--- src/rtl/dff_bank_arbiter_if.sv ---
// dff_bank_arbiter_if: requester/arbiter bundle for the shared register arbiter.
interface dff_bank_arbiter_if #(
  parameter int N_REQ = 4,
  parameter int WIDTH = 8
);
  localparam int OW = (N_REQ > 1) ? $clog2(N_REQ) : 1;
  logic [N_REQ-1:0]       req;
  logic [N_REQ*WIDTH-1:0] wdata;
  logic [N_REQ-1:0]       gnt;
  logic [OW-1:0]          owner;
  logic                   busy;
  logic [WIDTH-1:0]       q;
  logic [WIDTH-1:0]       qbar;
  modport master (output req, wdata, input gnt, owner, busy, q, qbar);
  modport slave  (input req, wdata, output gnt, owner, busy, q, qbar);
endinterface

--- src/rtl/dff_bank_arbiter.sv ---
// dff_bank_arbiter: round-robin arbiter sharing one register among requesters with a hold limit.
module dff_bank_arbiter #(
  parameter int N_REQ    = 4,
  parameter int WIDTH    = 8,
  parameter int HOLD_MAX = 4
) (
  input logic               clk,
  input logic               rst,
  dff_bank_arbiter_if.slave bus
);
  localparam int OW = (N_REQ > 1) ? $clog2(N_REQ) : 1;
  localparam int HW = $clog2(HOLD_MAX + 1);
  typedef enum logic {IDLE, GRANT} state_t;
  state_t           state_q, state_d;
  logic [N_REQ-1:0] gnt_q, gnt_d;
  logic [OW-1:0]    owner_q, owner_d, last_q, last_d, win, idx;
  logic [HW-1:0]    hold_q, hold_d;
  logic [WIDTH-1:0] q_q, q_d;
  logic             own_req;
  // Scan from farthest to nearest so the first requester after last wins.
  always_comb begin
    win = last_q;
    idx = last_q;
    for (int k = N_REQ; k >= 1; k--) begin
      idx = OW'((int'(last_q) + k) % N_REQ);
      if (bus.req[idx]) win = idx;
    end
  end
  assign own_req = bus.req[owner_q];
  always_comb begin
    state_d = state_q;
    gnt_d   = gnt_q;
    owner_d = owner_q;
    last_d  = last_q;
    hold_d  = hold_q;
    q_d     = q_q;
    if (state_q == IDLE) begin
      if (|bus.req) begin
        state_d = GRANT;
        gnt_d   = N_REQ'(1) << win;
        owner_d = win;
        last_d  = win;
        hold_d  = '0;
      end
    end else begin
      if (own_req) begin
        q_d    = bus.wdata[owner_q*WIDTH +: WIDTH];
        hold_d = hold_q + HW'(1);
      end
      if (!own_req || hold_q == HW'(HOLD_MAX - 1)) begin
        state_d = IDLE;
        gnt_d   = '0;
      end
    end
  end
  always_ff @(posedge clk or posedge rst) begin
    if (rst) begin
      state_q <= IDLE;
      gnt_q   <= '0;
      owner_q <= '0;
      last_q  <= OW'(N_REQ - 1);
      hold_q  <= '0;
      q_q     <= '0;
    end else begin
      state_q <= state_d;
      gnt_q   <= gnt_d;
      owner_q <= owner_d;
      last_q  <= last_d;
      hold_q  <= hold_d;
      q_q     <= q_d;
    end
  end
  assign bus.gnt   = gnt_q;
  assign bus.owner = owner_q;
  assign bus.busy  = (state_q == GRANT);
  assign bus.q     = q_q;
  assign bus.qbar  = ~q_q;
endmodule

--- src/flat_wrapper.sv ---
// flat-port wrapper written by rule: the top's interface ports become plain ports
module dff_bank_arbiter_flat 
#(
  parameter int N_REQ    = 4,
  parameter int WIDTH    = 8,
  parameter int HOLD_MAX = 4
)
  (clk, rst, bus_req, bus_wdata, bus_gnt, bus_owner, bus_busy, bus_q, bus_qbar);
  dff_bank_arbiter_if #(.N_REQ(N_REQ), .WIDTH(WIDTH)) bus_i ();
  input logic clk;
  input logic rst;
  input wire logic [$bits(bus_i.req)-1:0] bus_req;
  input wire logic [$bits(bus_i.wdata)-1:0] bus_wdata;
  output wire logic [$bits(bus_i.gnt)-1:0] bus_gnt;
  output wire logic [$bits(bus_i.owner)-1:0] bus_owner;
  output wire logic [$bits(bus_i.busy)-1:0] bus_busy;
  output wire logic [$bits(bus_i.q)-1:0] bus_q;
  output wire logic [$bits(bus_i.qbar)-1:0] bus_qbar;
  assign bus_i.req = bus_req;
  assign bus_i.wdata = bus_wdata;
  assign bus_gnt = bus_i.gnt;
  assign bus_owner = bus_i.owner;
  assign bus_busy = bus_i.busy;
  assign bus_q = bus_i.q;
  assign bus_qbar = bus_i.qbar;
  dff_bank_arbiter #(.N_REQ(N_REQ), .WIDTH(WIDTH), .HOLD_MAX(HOLD_MAX)) u_core (.clk(clk), .rst(rst), .bus(bus_i));
endmodule
--- config.mk ---
export PLATFORM = asap7
export DESIGN_NAME = dff_bank_arbiter_flat
export DESIGN_NICKNAME = d
export VERILOG_FILES = /design/src/rtl/dff_bank_arbiter_if.sv /design/src/rtl/dff_bank_arbiter.sv /design/src/flat_wrapper.sv
export SDC_FILE = /design/constraint.sdc
export NUM_CORES = 1
export LEC_CHECK = 0
export ABC_AREA = 1
export BUFFER_PORTS_ARGS = -buffer_cell BUFx2_ASAP7_75t_R
export CAP_MARGIN = 5
export CORE_MARGIN = 3
export CORE_UTILIZATION = 25
export CORNER = TC
export DETAILED_ROUTE_END_ITERATION = 10
export GPL_TIMING_DRIVEN = 0
export PLACE_DENSITY_LB_ADDON = 0.05
export SKIP_CTS_REPAIR_TIMING = 1
export SLEW_MARGIN = 20
export SYNTH_ARGS = -nofsm -noshare
export SYNTH_HDL_FRONTEND = slang
export SYNTH_SLANG_ARGS = --single-unit
export TNS_END_PERCENT = 20
--- constraint.sdc ---
# times in ps, capacitances in fF
create_clock -name clk -period 290 [get_ports clk]
set_input_delay 58 -clock clk [delete_from_list [all_inputs] [get_ports clk]]
set_output_delay 58 -clock clk [all_outputs]
set_load 2 [all_outputs]
======== Word-level counts from Yosys, hierarchy flattened ========
Cells that the tools add are included.
word-level totals
  register bits ........................... 20
  input port bits ......................... 38
  output and inout port bits .............. 23
  logic and storage cells ................. 54
operators by class
  $add $sub $neg .......................... 5
  $lt $le $gt $ge ......................... 5
  equality and inequality tests ........... 3
  shifts and indexed selects .............. 2
  mux-type cells .......................... 23
  bitwise logic cells ..................... 2
  reduce and logical (&&, ||, !) cells .... 8
operators by type and width
  cell                 count
  $shiftx 32x6->8      1
  $lt 2x3->1 const B   5
  $mux 4               3
  $bmux 1 s2           5
  $mux 3               3
  $mux 1               8
  $mux 2               4
  $not 8->8            1
  $reduce_and 2->1     4
  $add 2x1->2 const B  2
  $add 2x2->2 const B  2
  $ne 2x2->1 const B   2
  $reduce_or 4->1      1
  $shl 1x2->4 const A  1
  $add 3x1->3 const B  1
  $eq 3x2->1 const B   1
  $reduce_bool 2->1    1
  $logic_not 1->1      1
  $logic_or 1x1->1     1
  $not 1->1            1

======== Longest topological paths before layout ========
Gate-level depths: netlist (run 1).
  depth in word-level cells ............... 10
  gate-level depth with buffers ........... 9
  depth with buffers taken out ............ 9

======== Worst setup path after synthesis (run 1) ========
Ideal clock, no wire load.
  path kind ............................... flip-flop to flip-flop
  start point ............................. register u_core.last_q[0]
  end point ............................... register u_core.gnt_q[2] (netlist: u_core.bus.gnt[2])
  setup time .............................. 26.6 ps
  arrival time ............................ 234.4 ps
  slack ................................... 29.1 ps
  stages on the path, launching flop included .. 10
  cell sequence ........................... DFFASRHQNx1 > BUFx12f > XNOR2x1 > INVx2 > NOR2x2 > INVx1 > AOI21x1 > OAI21x1 > NAND3x1 > OAI21x1
between the ends
  word-level cells in the longest chain between the ends .. 10
  elaborated cells on any way between the ends .. 19
  classes of those cells .................. 4 x add/sub; 1 x shift; 14 x mux
RTL lines
  element                       line                    RTL
  from (decl)                   dff_bank_arbiter.sv:16  logic [OW-1:0] owner_q, owner_d, last_q, last_d, win, idx;
  from (signal assigned)        dff_bank_arbiter.sv:61  last_q <= OW'(N_REQ - 1);
  from (signal assigned)        dff_bank_arbiter.sv:68  last_q <= last_d;
  $add 2x1->2                   dff_bank_arbiter.sv:25  idx = OW'((int'(last_q) + k) % N_REQ);
  $bmux 1 s2                    dff_bank_arbiter.sv:26  if (bus.req[idx]) win = idx;
  $mux 1 (not written as such)  dff_bank_arbiter.sv:26
  $mux 2 (3 in series)          dff_bank_arbiter.sv:26
  $mux 2 (*)                    dff_bank_arbiter.sv:26
  $shl 1x2->4 (*)               dff_bank_arbiter.sv:40  gnt_d = N_REQ'(1) << win;
  $mux 4 (*)                    dff_bank_arbiter.sv:38  if (|bus.req) begin
  $mux 4 (*)                    dff_bank_arbiter.sv:37  if (state_q == IDLE) begin
  to (signal assigned)          dff_bank_arbiter.sv:66  gnt_q <= gnt_d;
  to (decl)                     dff_bank_arbiter.sv:15  logic [N_REQ-1:0] gnt_q, gnt_d;
Every way passes the cells marked *; elsewhere a longest branch is shown, timed or not. The select of a mux whose other input is x is not followed.
A chain may end at the register's enable or synchronous reset.

======== Final worst setup path (run 1) ========
  start point ............................. register u_core.last_q[0]
  end point ............................... register u_core.owner_q[0] (netlist: u_core.bus.owner[0])
between the ends
  word-level cells in the longest chain between the ends .. 7
  elaborated cells on any way between the ends .. 16
  classes of those cells .................. 4 x add/sub; 12 x mux
RTL lines
  element                       line                    RTL
  $add 2x1->2                   dff_bank_arbiter.sv:25
  $bmux 1 s2                    dff_bank_arbiter.sv:26
  $mux 1 (not written as such)  dff_bank_arbiter.sv:26
  $mux 2 (3 in series)          dff_bank_arbiter.sv:26
  $mux 2 (*)                    dff_bank_arbiter.sv:26
  to (signal assigned)          dff_bank_arbiter.sv:67  owner_q <= owner_d;
  to (decl)                     dff_bank_arbiter.sv:16
Marked as above.

==> run summary, run 1 <==
status -> completed
Top FF cell, synth -> DFFASRHQNx1
site row count -> 35
maximum clock insertion buffer count -> 2
Clock transition at path regs -> 37 ps
critical path type -> register to register
simple-gate share of the synthesized area -> 26.07%
Pwr Density -> 25,880 mW/mm2
final slew viol count -> 0
CTS Buf Count -> 3
Total Routing Usage GR -> 3.216%
Mapped Cells -> 194
vias in the first global route -> 1,737
Synth Area per Inst -> 0.1231 um2
Critical Path Start Type -> register
worst vdd ir -> 0.004399 V
Critical Path RT -> 319 ps
DIE AREA -> 248.8 um2
Synth top cells by count -> 27 x INVx1, 23 x AO21x1, 20 x DFFASRHQNx1, 20 x OAI21x1, 19 x AND2x2
n_diodes -> 0
leading area contributor after synthesis -> DFFASRHQNx1
adder-cell share of the synthesized area -> 0%
critical path arrival -> 305 ps
RSZ-0062 raised after global routing -> no
main combinational cell family by area after synthesis -> compound AO/OA/AOI/OAI gates
Non-Filler Instances -> 349
Via-to-Cell Ratio -> 5.370
synth unique cells -> 30
RePlAce Congestion -> 0.5030
final worst-path cycle share -> 95.11%
dominant cells by area after synthesis -> DFFASRHQNx1 32%, OAI21x1 9.8%, AO21x1 8.4%
Worst-Margin Slew -> 180.5 ps
mapped cell area -> 23.88 um2
number of instances in the placed design -> 343
IO buf count -> 60
Final HPWL DP -> 579.6 um
Period minus WS final -> 275.8 ps
max cap viols -> 0
Worst Slack Setup Final -> 14.19 ps
share of layout cells above drive strength 1 -> 46.59%
count leader, synth -> INVx1
Num Clock Sinks -> 20
crit end category -> register
worst skew pair latency -> 48 ps
Final Hold Fails -> 0
CTS tree -> built
top cell type's share of synthesized area -> 31.75%
Setup Viol. Count Final -> 0
Top-Level Pins -> 61
CTS root buf -> BUFx2
asr flop ratio synth -> 100.0%
per-cell routed wire length -> 1.914 um
post-route setup TNS -> 0 ps
Yosys Warn Count -> 1
area grow syn2layout -> 33.27%
Finished Core Util -> 34.65%
Fmax achieved -> 3626 MHz
DRC Markers -> 0
post-synthesis xor/xnor area fraction -> 1.404%
Antenna Nets Post-Route -> 0
FF+latch count, synth -> 20
initial DRC count -> 33
GRT overflow -> 0
Leak Pwr -> 21.96 nW
clock skew -> 4.019 ps
via count -> 1,874
final WL -> 668 um
Seq/Total Area, Yosys -> 31.75%
pin count of the biggest net entering global routing -> 21
Die Span X -> 15.77 um
type of the most critical hold path -> input port to async pin
worst slack, placed -> 12.88 ps
first-pass GRT wire length -> 993 um
Worst Path Max Fanout -> 10
NumNets Final -> 318
compound-gate portion of the synthesized area -> 29.43%
Worst slew margin -> 43.61%
First-pass DRT Iterations -> 2
Chip Height -> 15.77 um
Initial Utilization -> 26.00%
Core Area -> 91.85 um2
H-tree depth -> 1
[registers in the layout (all words and copies together), names as in the netlist]
| name | count |
|---|---|
| u_core.bus.busy | 1 |
| u_core.hold_q | 3 |
| u_core.bus.gnt | 4 |
| u_core.bus.owner | 2 |
| u_core.bus.q | 8 |
| u_core.last_q | 2 |
[critical path, stage by stage (launching register included)]
cell,delay (ps)
DFFASRHQNx1,74
BUFx12f,29
XNOR2x1,35
INVx2,17
NOR2x2,17
INVx1,12
AOI21x1,19
NOR3x2,17
NOR2x1,19
OAI21x1,15
[per-layer routing]
layer  track usage [%]  part of all wire (%)  wire, um
M3               5.030                    37       248
M2               6.331                    36       243
M4               2.161                    14        91
M6                   0                     0         0
M5               2.596                    13        84
M7                   0                     0         0
[through the flow]
step | cell area [um2] | hold WS, ps | power [mW]
5_1_grt | 31.83 | 53.88 | 0.8724
4_1_cts | 31.52 | 50.40 | 0.8262
3_5_place_dp | 31.13 | 57.62 | 0.7789
6_report | 31.83 | 49.10 | 0.8237
3_3_place_gp | 31.13 | 57.12 | 0.7793
2_1_floorplan | 24.71 | 54.75 | 0.6671
[logic make-up after synthesis]
| logic type | after synthesis |
|---|---|
| flops | 20 |
| simple gates | 63 |
| other cells | 1 |
| buf+inv | 42 |
| compound gates | 66 |
| xor+xnor | 2 |
[layout by cell type, fill, tap and decap left out, drive strengths merged]
cell type,n
OA21,9
XOR2,1
DFFASRHQN,20
AO21,24
NAND2,8
OAI22,1
OAI21,20
INV,32
AO22,8
OR3,1
NOR3,1
XNOR2,1
TIEHI,20
NAND3,2
AOI21,4
OR2,12
NOR2,19
AND2,19
AND4,1
BUF,76
[report_power, final]
part,switching [mW],leakage [nW],internal [mW]
Sequential,0.0248,3.30,0.127
Clock,0.0264,0.443,0.0223
Combinational,0.344,18.2,0.279
Total,0.395,22.0,0.429
[final timing paths]
check                                 startpoint                  end  slack, ps  cells past startpoint
worst max register to register  u_core.last_q[0]  u_core.bus.owner[0]         14                      9
min in group clk                u_core.hold_q[2]     u_core.hold_q[2]         55                      1
worst min register to register  u_core.hold_q[2]     u_core.hold_q[2]         55                      1
max in group asynchronous                    rst     u_core.last_q[0]        165                      2
worst max-delay path            u_core.last_q[0]  u_core.bus.owner[0]         14                      9
worst min-delay path                         rst      u_core.bus.q[3]         49                      2
[layout make-up]
cell class,count,area [um2]
fillers,513,60.03
multi-input cells,131,13.59
flip-flops and latches,20,7.582
repair buffers,62,4.549
well taps,70,2.041
inverters,32,1.516
plain buffers,10,1.283
tie cells,20,0.8748
clock buffers,4,0.3937
(Power assumes the default switching activity.)
==> run 2, diff against run 1 <==
CTS_CLUSTER_DIAMETER = 40   (was not set)
GPL_TIMING_DRIVEN = 1   (was 0)
==> run summary, run 2 (synthesized netlist as in run 1, its figures left out) <==
Worst-Margin Slew -> 93.49 ps
vias in the first global route -> 1,728
share of layout cells above drive strength 1 -> 46.40%
via count -> 1,877
Internal -> 0.4120 mW
net switching fraction of the power -> 48.54%
per-cell routed wire length -> 1.911 um
worst r2r dst -> u_core.bus.owner[0]
CTS tree -> built
n_diodes -> 0
worst slack, placed -> 19.46 ps
type of the most critical hold path -> input port to async pin
Fmax achieved -> 3712 MHz
Non-Filler Instances -> 348
R2R Path Start -> u_core.last_q[0]
Worst slew margin -> 70.78%
clock power share -> 6.1%
Total Routing Usage GR -> 3.141%
Final Hold Fails -> 0
DRC Markers -> 0
max cap viols -> 0
CTS Buf Count -> 3
IO buf count -> 60
site row count -> 35
post-route setup TNS -> 0 ps
worst vdd ir -> 0.004225 V
Leak Pwr -> 21.19 nW
Finished Core Util -> 34.17%
GRT overflow -> 0
Period minus WS final -> 269.4 ps
maximum clock insertion buffer count -> 2
Setup Viol. Count Final -> 0
R2R Setup Slk -> 21 ps
Clock transition at path regs -> 36 ps
number of flip-flops under the largest register name -> 8
Num Clock Sinks -> 20
Pwr Density -> 25,500 mW/mm2
Worst Slack Setup Final -> 20.58 ps
hold_ws -> 23.36 ps
pin count of the biggest net entering global routing -> 18
Initial Utilization -> 26.00%
RePlAce Congestion -> 0.4986
R2R depth -> 9
Die Span X -> 15.77 um
status -> completed
area post-placement -> 31.00 um2
Psw -> 0.3885 mW
clock skew -> 3.360 ps
most common cell after layout, fill and taps aside -> BUFx2
Flop pwr share -> 19.0%
RSZ-0062 raised after global routing -> no
Top-Level Pins -> 61
CTS root buf -> BUFx2
Final HPWL DP -> 582.2 um
crit end category -> register
number of instances in the placed design -> 344
commonest cells after routing, fill and taps aside -> 63 x BUFx2, 27 x INVx1, 23 x AO21x1
First-pass DRT Iterations -> 2
Worst Path Max Fanout -> 10
DIE AREA -> 248.8 um2
Critical Path RT -> 319 ps
area grow syn2layout -> 31.44%
final WL -> 665 um
CP endpoint -> u_core.bus.owner[0]
NumNets Final -> 317
origin of the worst setup path -> u_core.last_q[0]
worst skew pair latency -> 47 ps
Core Area -> 91.85 um2
Critical Path Start Type -> register
Antenna Nets Post-Route -> 0
H-tree depth -> 1
critical path type -> register to register
first-pass GRT wire length -> 970 um
total power -> 0.8005 mW
Final Instance Area -> 31.39 um2
critical path arrival -> 299 ps
Via-to-Cell Ratio -> 5.394
initial DRC count -> 21
final slew viol count -> 0
final worst-path cycle share -> 92.90%
Chip Height -> 15.77 um
combinational power share -> 75.0%
[run 2: power groups by stage]
stage,clock network (mW),logic [mW],registers [mW]
finish,0.0485,0.600,0.152
global route,0.0514,0.641,0.155
CTS,0.0492,0.614,0.152
detailed placement,0,0.614,0.155
global placement,0,0.615,0.155
floorplan,0,0.506,0.161
[run 2: layer usage]
metal	GRT usage [%]	wire length, um	up-vias
M7	0	0	-
M6	0	0	0
M5	2.500	82	0
M4	2.177	85	42
M3	4.910	252	77
M2	6.162	244	993
M1	-	-	765
[run 2: area by class of cell]
class,instances,area (um2)
flip-flops and latches,20,7.582
inverters,32,1.516
fillers,504,60.46
tie cells,20,0.8748
clock buffers,4,0.3937
multi-input cells,131,13.59
well taps,70,2.041
repair buffers,71,5.395
[run 2: worst min path at each step]
stage	start	to	slack, ps	depth (start not counted)
floorplan	u_core.hold_q[2]	u_core.hold_q[2]	55	1
global placement	u_core.hold_q[2]	u_core.hold_q[2]	57	1
detailed placement	u_core.hold_q[2]	u_core.hold_q[2]	58	1
CTS	rst	u_core.hold_q[1]	25	2
global route	rst	u_core.hold_q[1]	25	2
finish	rst	u_core.hold_q[1]	23	2
[run 2: critical path, cell delays in order, from the launching register on]
cell	delay (ps)
DFFASRHQNx1	66
BUFx6f	29
XNOR2x1	37
INVx2	17
NOR2x2	17
INVx1	13
AOI21x1	19
NOR3x2	17
NOR2x1	18
OAI21x1	15
==> run 3, diff against run 2 <==
ABC_AREA = not set   (was 1)
==> run summary, run 3 <==
RePlAce Congestion -> 0.5257
Antenna Nets Post-Route -> 0
R2R depth -> 4
clock skew -> 5.309 ps
pin count of the biggest net entering global routing -> 33
Seq/Total Area, Yosys -> 34.64%
post-route setup TNS -> 0 ps
synth unique cells -> 30
IO buf count -> 60
Pwr Density -> 21,870 mW/mm2
Final HPWL DP -> 552 um
mapped cell area -> 21.89 um2
share of layout cells above drive strength 1 -> 44.40%
Worst-Margin Slew -> 110.9 ps
Initial Utilization -> 26.45%
area post-placement -> 28.52 um2
Top-Level Pins -> 61
CTS Buf Count -> 3
final WL -> 648 um
CTS tree -> built
Leak Pwr -> 18.45 nW
critical path arrival -> 302 ps
combinational power share -> 64.9%
Total Routing Usage GR -> 3.285%
count leader, synth -> INVx1
leading area contributor after synthesis -> DFFASRHQNx1
Num Clock Sinks -> 20
vias in the first global route -> 1,676
Setup Viol. Count Final -> 0
NumNets Final -> 289
Period minus WS final -> 270.4 ps
Core Area -> 82.76 um2
Synth Area per Inst -> 0.1287 um2
net switching fraction of the power -> 44.63%
Flop pwr share -> 27.6%
Worst slew margin -> 65.34%
Psw -> 0.2840 mW
number of flip-flops under the largest register name -> 8
FF+latch count, synth -> 20
Chip Height -> 15.36 um
commonest cells after routing, fill and taps aside -> 63 x BUFx2, 35 x INVx1, 20 x DFFASRHQNx1, 20 x TIEHIx1, 19 x NAND2x1
worst vdd ir -> 0.003856 V
Final Instance Area -> 29.09 um2
final slew viol count -> 0
most common cell after layout, fill and taps aside -> BUFx2
Critical Path Start Type -> register
H-tree depth -> 1
worst r2r dst -> u_core.hold_q[1]
crit end category -> register
clock power share -> 7.5%
Internal -> 0.3523 mW
worst skew pair latency -> 48 ps
DRC Markers -> 0
via count -> 1,797
Synth top cells by count -> 35 x INVx1, 20 x DFFASRHQNx1, 19 x NAND2x1
area grow syn2layout -> 32.91%
n_diodes -> 0
GRT overflow -> 0
max cap viols -> 0
RSZ-0062 raised after global routing -> no
Non-Filler Instances -> 316
Worst Path Max Fanout -> 9
R2R Setup Slk -> 20 ps
DIE AREA -> 235.8 um2
type of the most critical hold path -> input port to async pin
final worst-path cycle share -> 93.23%
asr flop ratio synth -> 100.0%
Yosys Warn Count -> 1
maximum clock insertion buffer count -> 2
critical path type -> register to register
R2R Path Start -> u_core.bus.owner[0]
initial DRC count -> 30
first-pass GRT wire length -> 950 um
Die Span X -> 15.36 um
Top FF cell, synth -> DFFASRHQNx1
dominant cells by area after synthesis -> DFFASRHQNx1 35%, OA211x2 8.5%, NAND2x1 7.6%
number of instances in the placed design -> 310
status -> completed
Critical Path RT -> 321 ps
Clock transition at path regs -> 37 ps
Mapped Cells -> 170
Final Hold Fails -> 0
site row count -> 33
Via-to-Cell Ratio -> 5.687
CTS root buf -> BUFx2
per-cell routed wire length -> 2.051 um
Fillers -> 450
top cell type's share of synthesized area -> 34.64%
Fmax achieved -> 3699 MHz
First-pass DRT Iterations -> 4
## run 3: cell types whose count changed after synthesis, sizes merged, moves of 11 or more
cell and change:
OR2 -11, AO21 -21, NOR2 -15, NAND2 +12
OA211 +16, OAI21 -12
## run 3: power by group through the flow
stage | Clock (mW) | Combinational, mW | Sequential, mW
after floorplan | 0 | 0.323 | 0.176
final | 0.0479 | 0.413 | 0.176
after global routing | 0.0529 | 0.440 | 0.180
after detailed placement | 0 | 0.412 | 0.182
after CTS | 0.0504 | 0.413 | 0.179
after global placement | 0 | 0.413 | 0.182
## run 3: layout make-up
cell class | instances | area (um2) | share of cell area (%)
tie | 20 | 0.8748 | 3.008
clock buffer | 4 | 0.3937 | 1.353
tap | 66 | 1.925 | 6.617
inverter | 36 | 1.618 | 5.564
multi-input combinational | 102 | 11.56 | 39.75
timing repair buffer | 68 | 5.132 | 17.64
sequential | 20 | 7.582 | 26.07
## run 3: worst max-delay path by stage
stage,start,to,slack (ps)
floorplan,u_core.bus.owner[0],u_core.bus.q[1],49
global placement,bus_req[1],u_core.hold_q[1],28
detailed placement,u_core.bus.owner[0],u_core.hold_q[1],27
CTS,u_core.bus.busy,bus_busy,10
global route,u_core.bus.owner[0],u_core.hold_q[1],9
finish,u_core.bus.owner[0],u_core.hold_q[1],20
## run 3: stage by stage
step / power (mW) / utilization [%] / setup slack [ps] / hold WS (ps)
5_1_grt: 0.6729 / 35.15 / 8.978 / 28.70
2_1_floorplan: 0.4987 / - / 48.75 / 68.26
3_3_place_gp: 0.5949 / 34.46 / 27.99 / 60.19
6_report: 0.6363 / 35.15 / 19.64 / 28.24
3_5_place_dp: 0.5945 / 34.46 / 26.91 / 61.03
4_1_cts: 0.6422 / 34.94 / 9.972 / 28.21
## run 3: cell families after synthesis
family          Yosys count  synth area share [%]
other cells               1                0.1999
compound gates           49                 30.18
simple gates             53                 22.65
flops                    20                 34.64
buf+inv                  47                 12.33
## run 3: metal layers
| layer | GRT usage [%] | routed length [um] | vias to the layer above |
|---|---|---|---|
| M7 | 0 | 0 | - |
| M6 | 0 | 0 | 0 |
| M5 | 2.265 | 63 | 0 |
| M4 | 2.803 | 98 | 32 |
| M3 | 4.838 | 238 | 89 |
| M2 | 6.610 | 248 | 953 |
| M1 | - | - | 723 |
## run 3: critical path: stages, from the launching register on
cell and delay (ps):
DFFASRHQNx1 85, AND2x2 36, AOI211x1 48, OA31x2 51, AO221x2 33
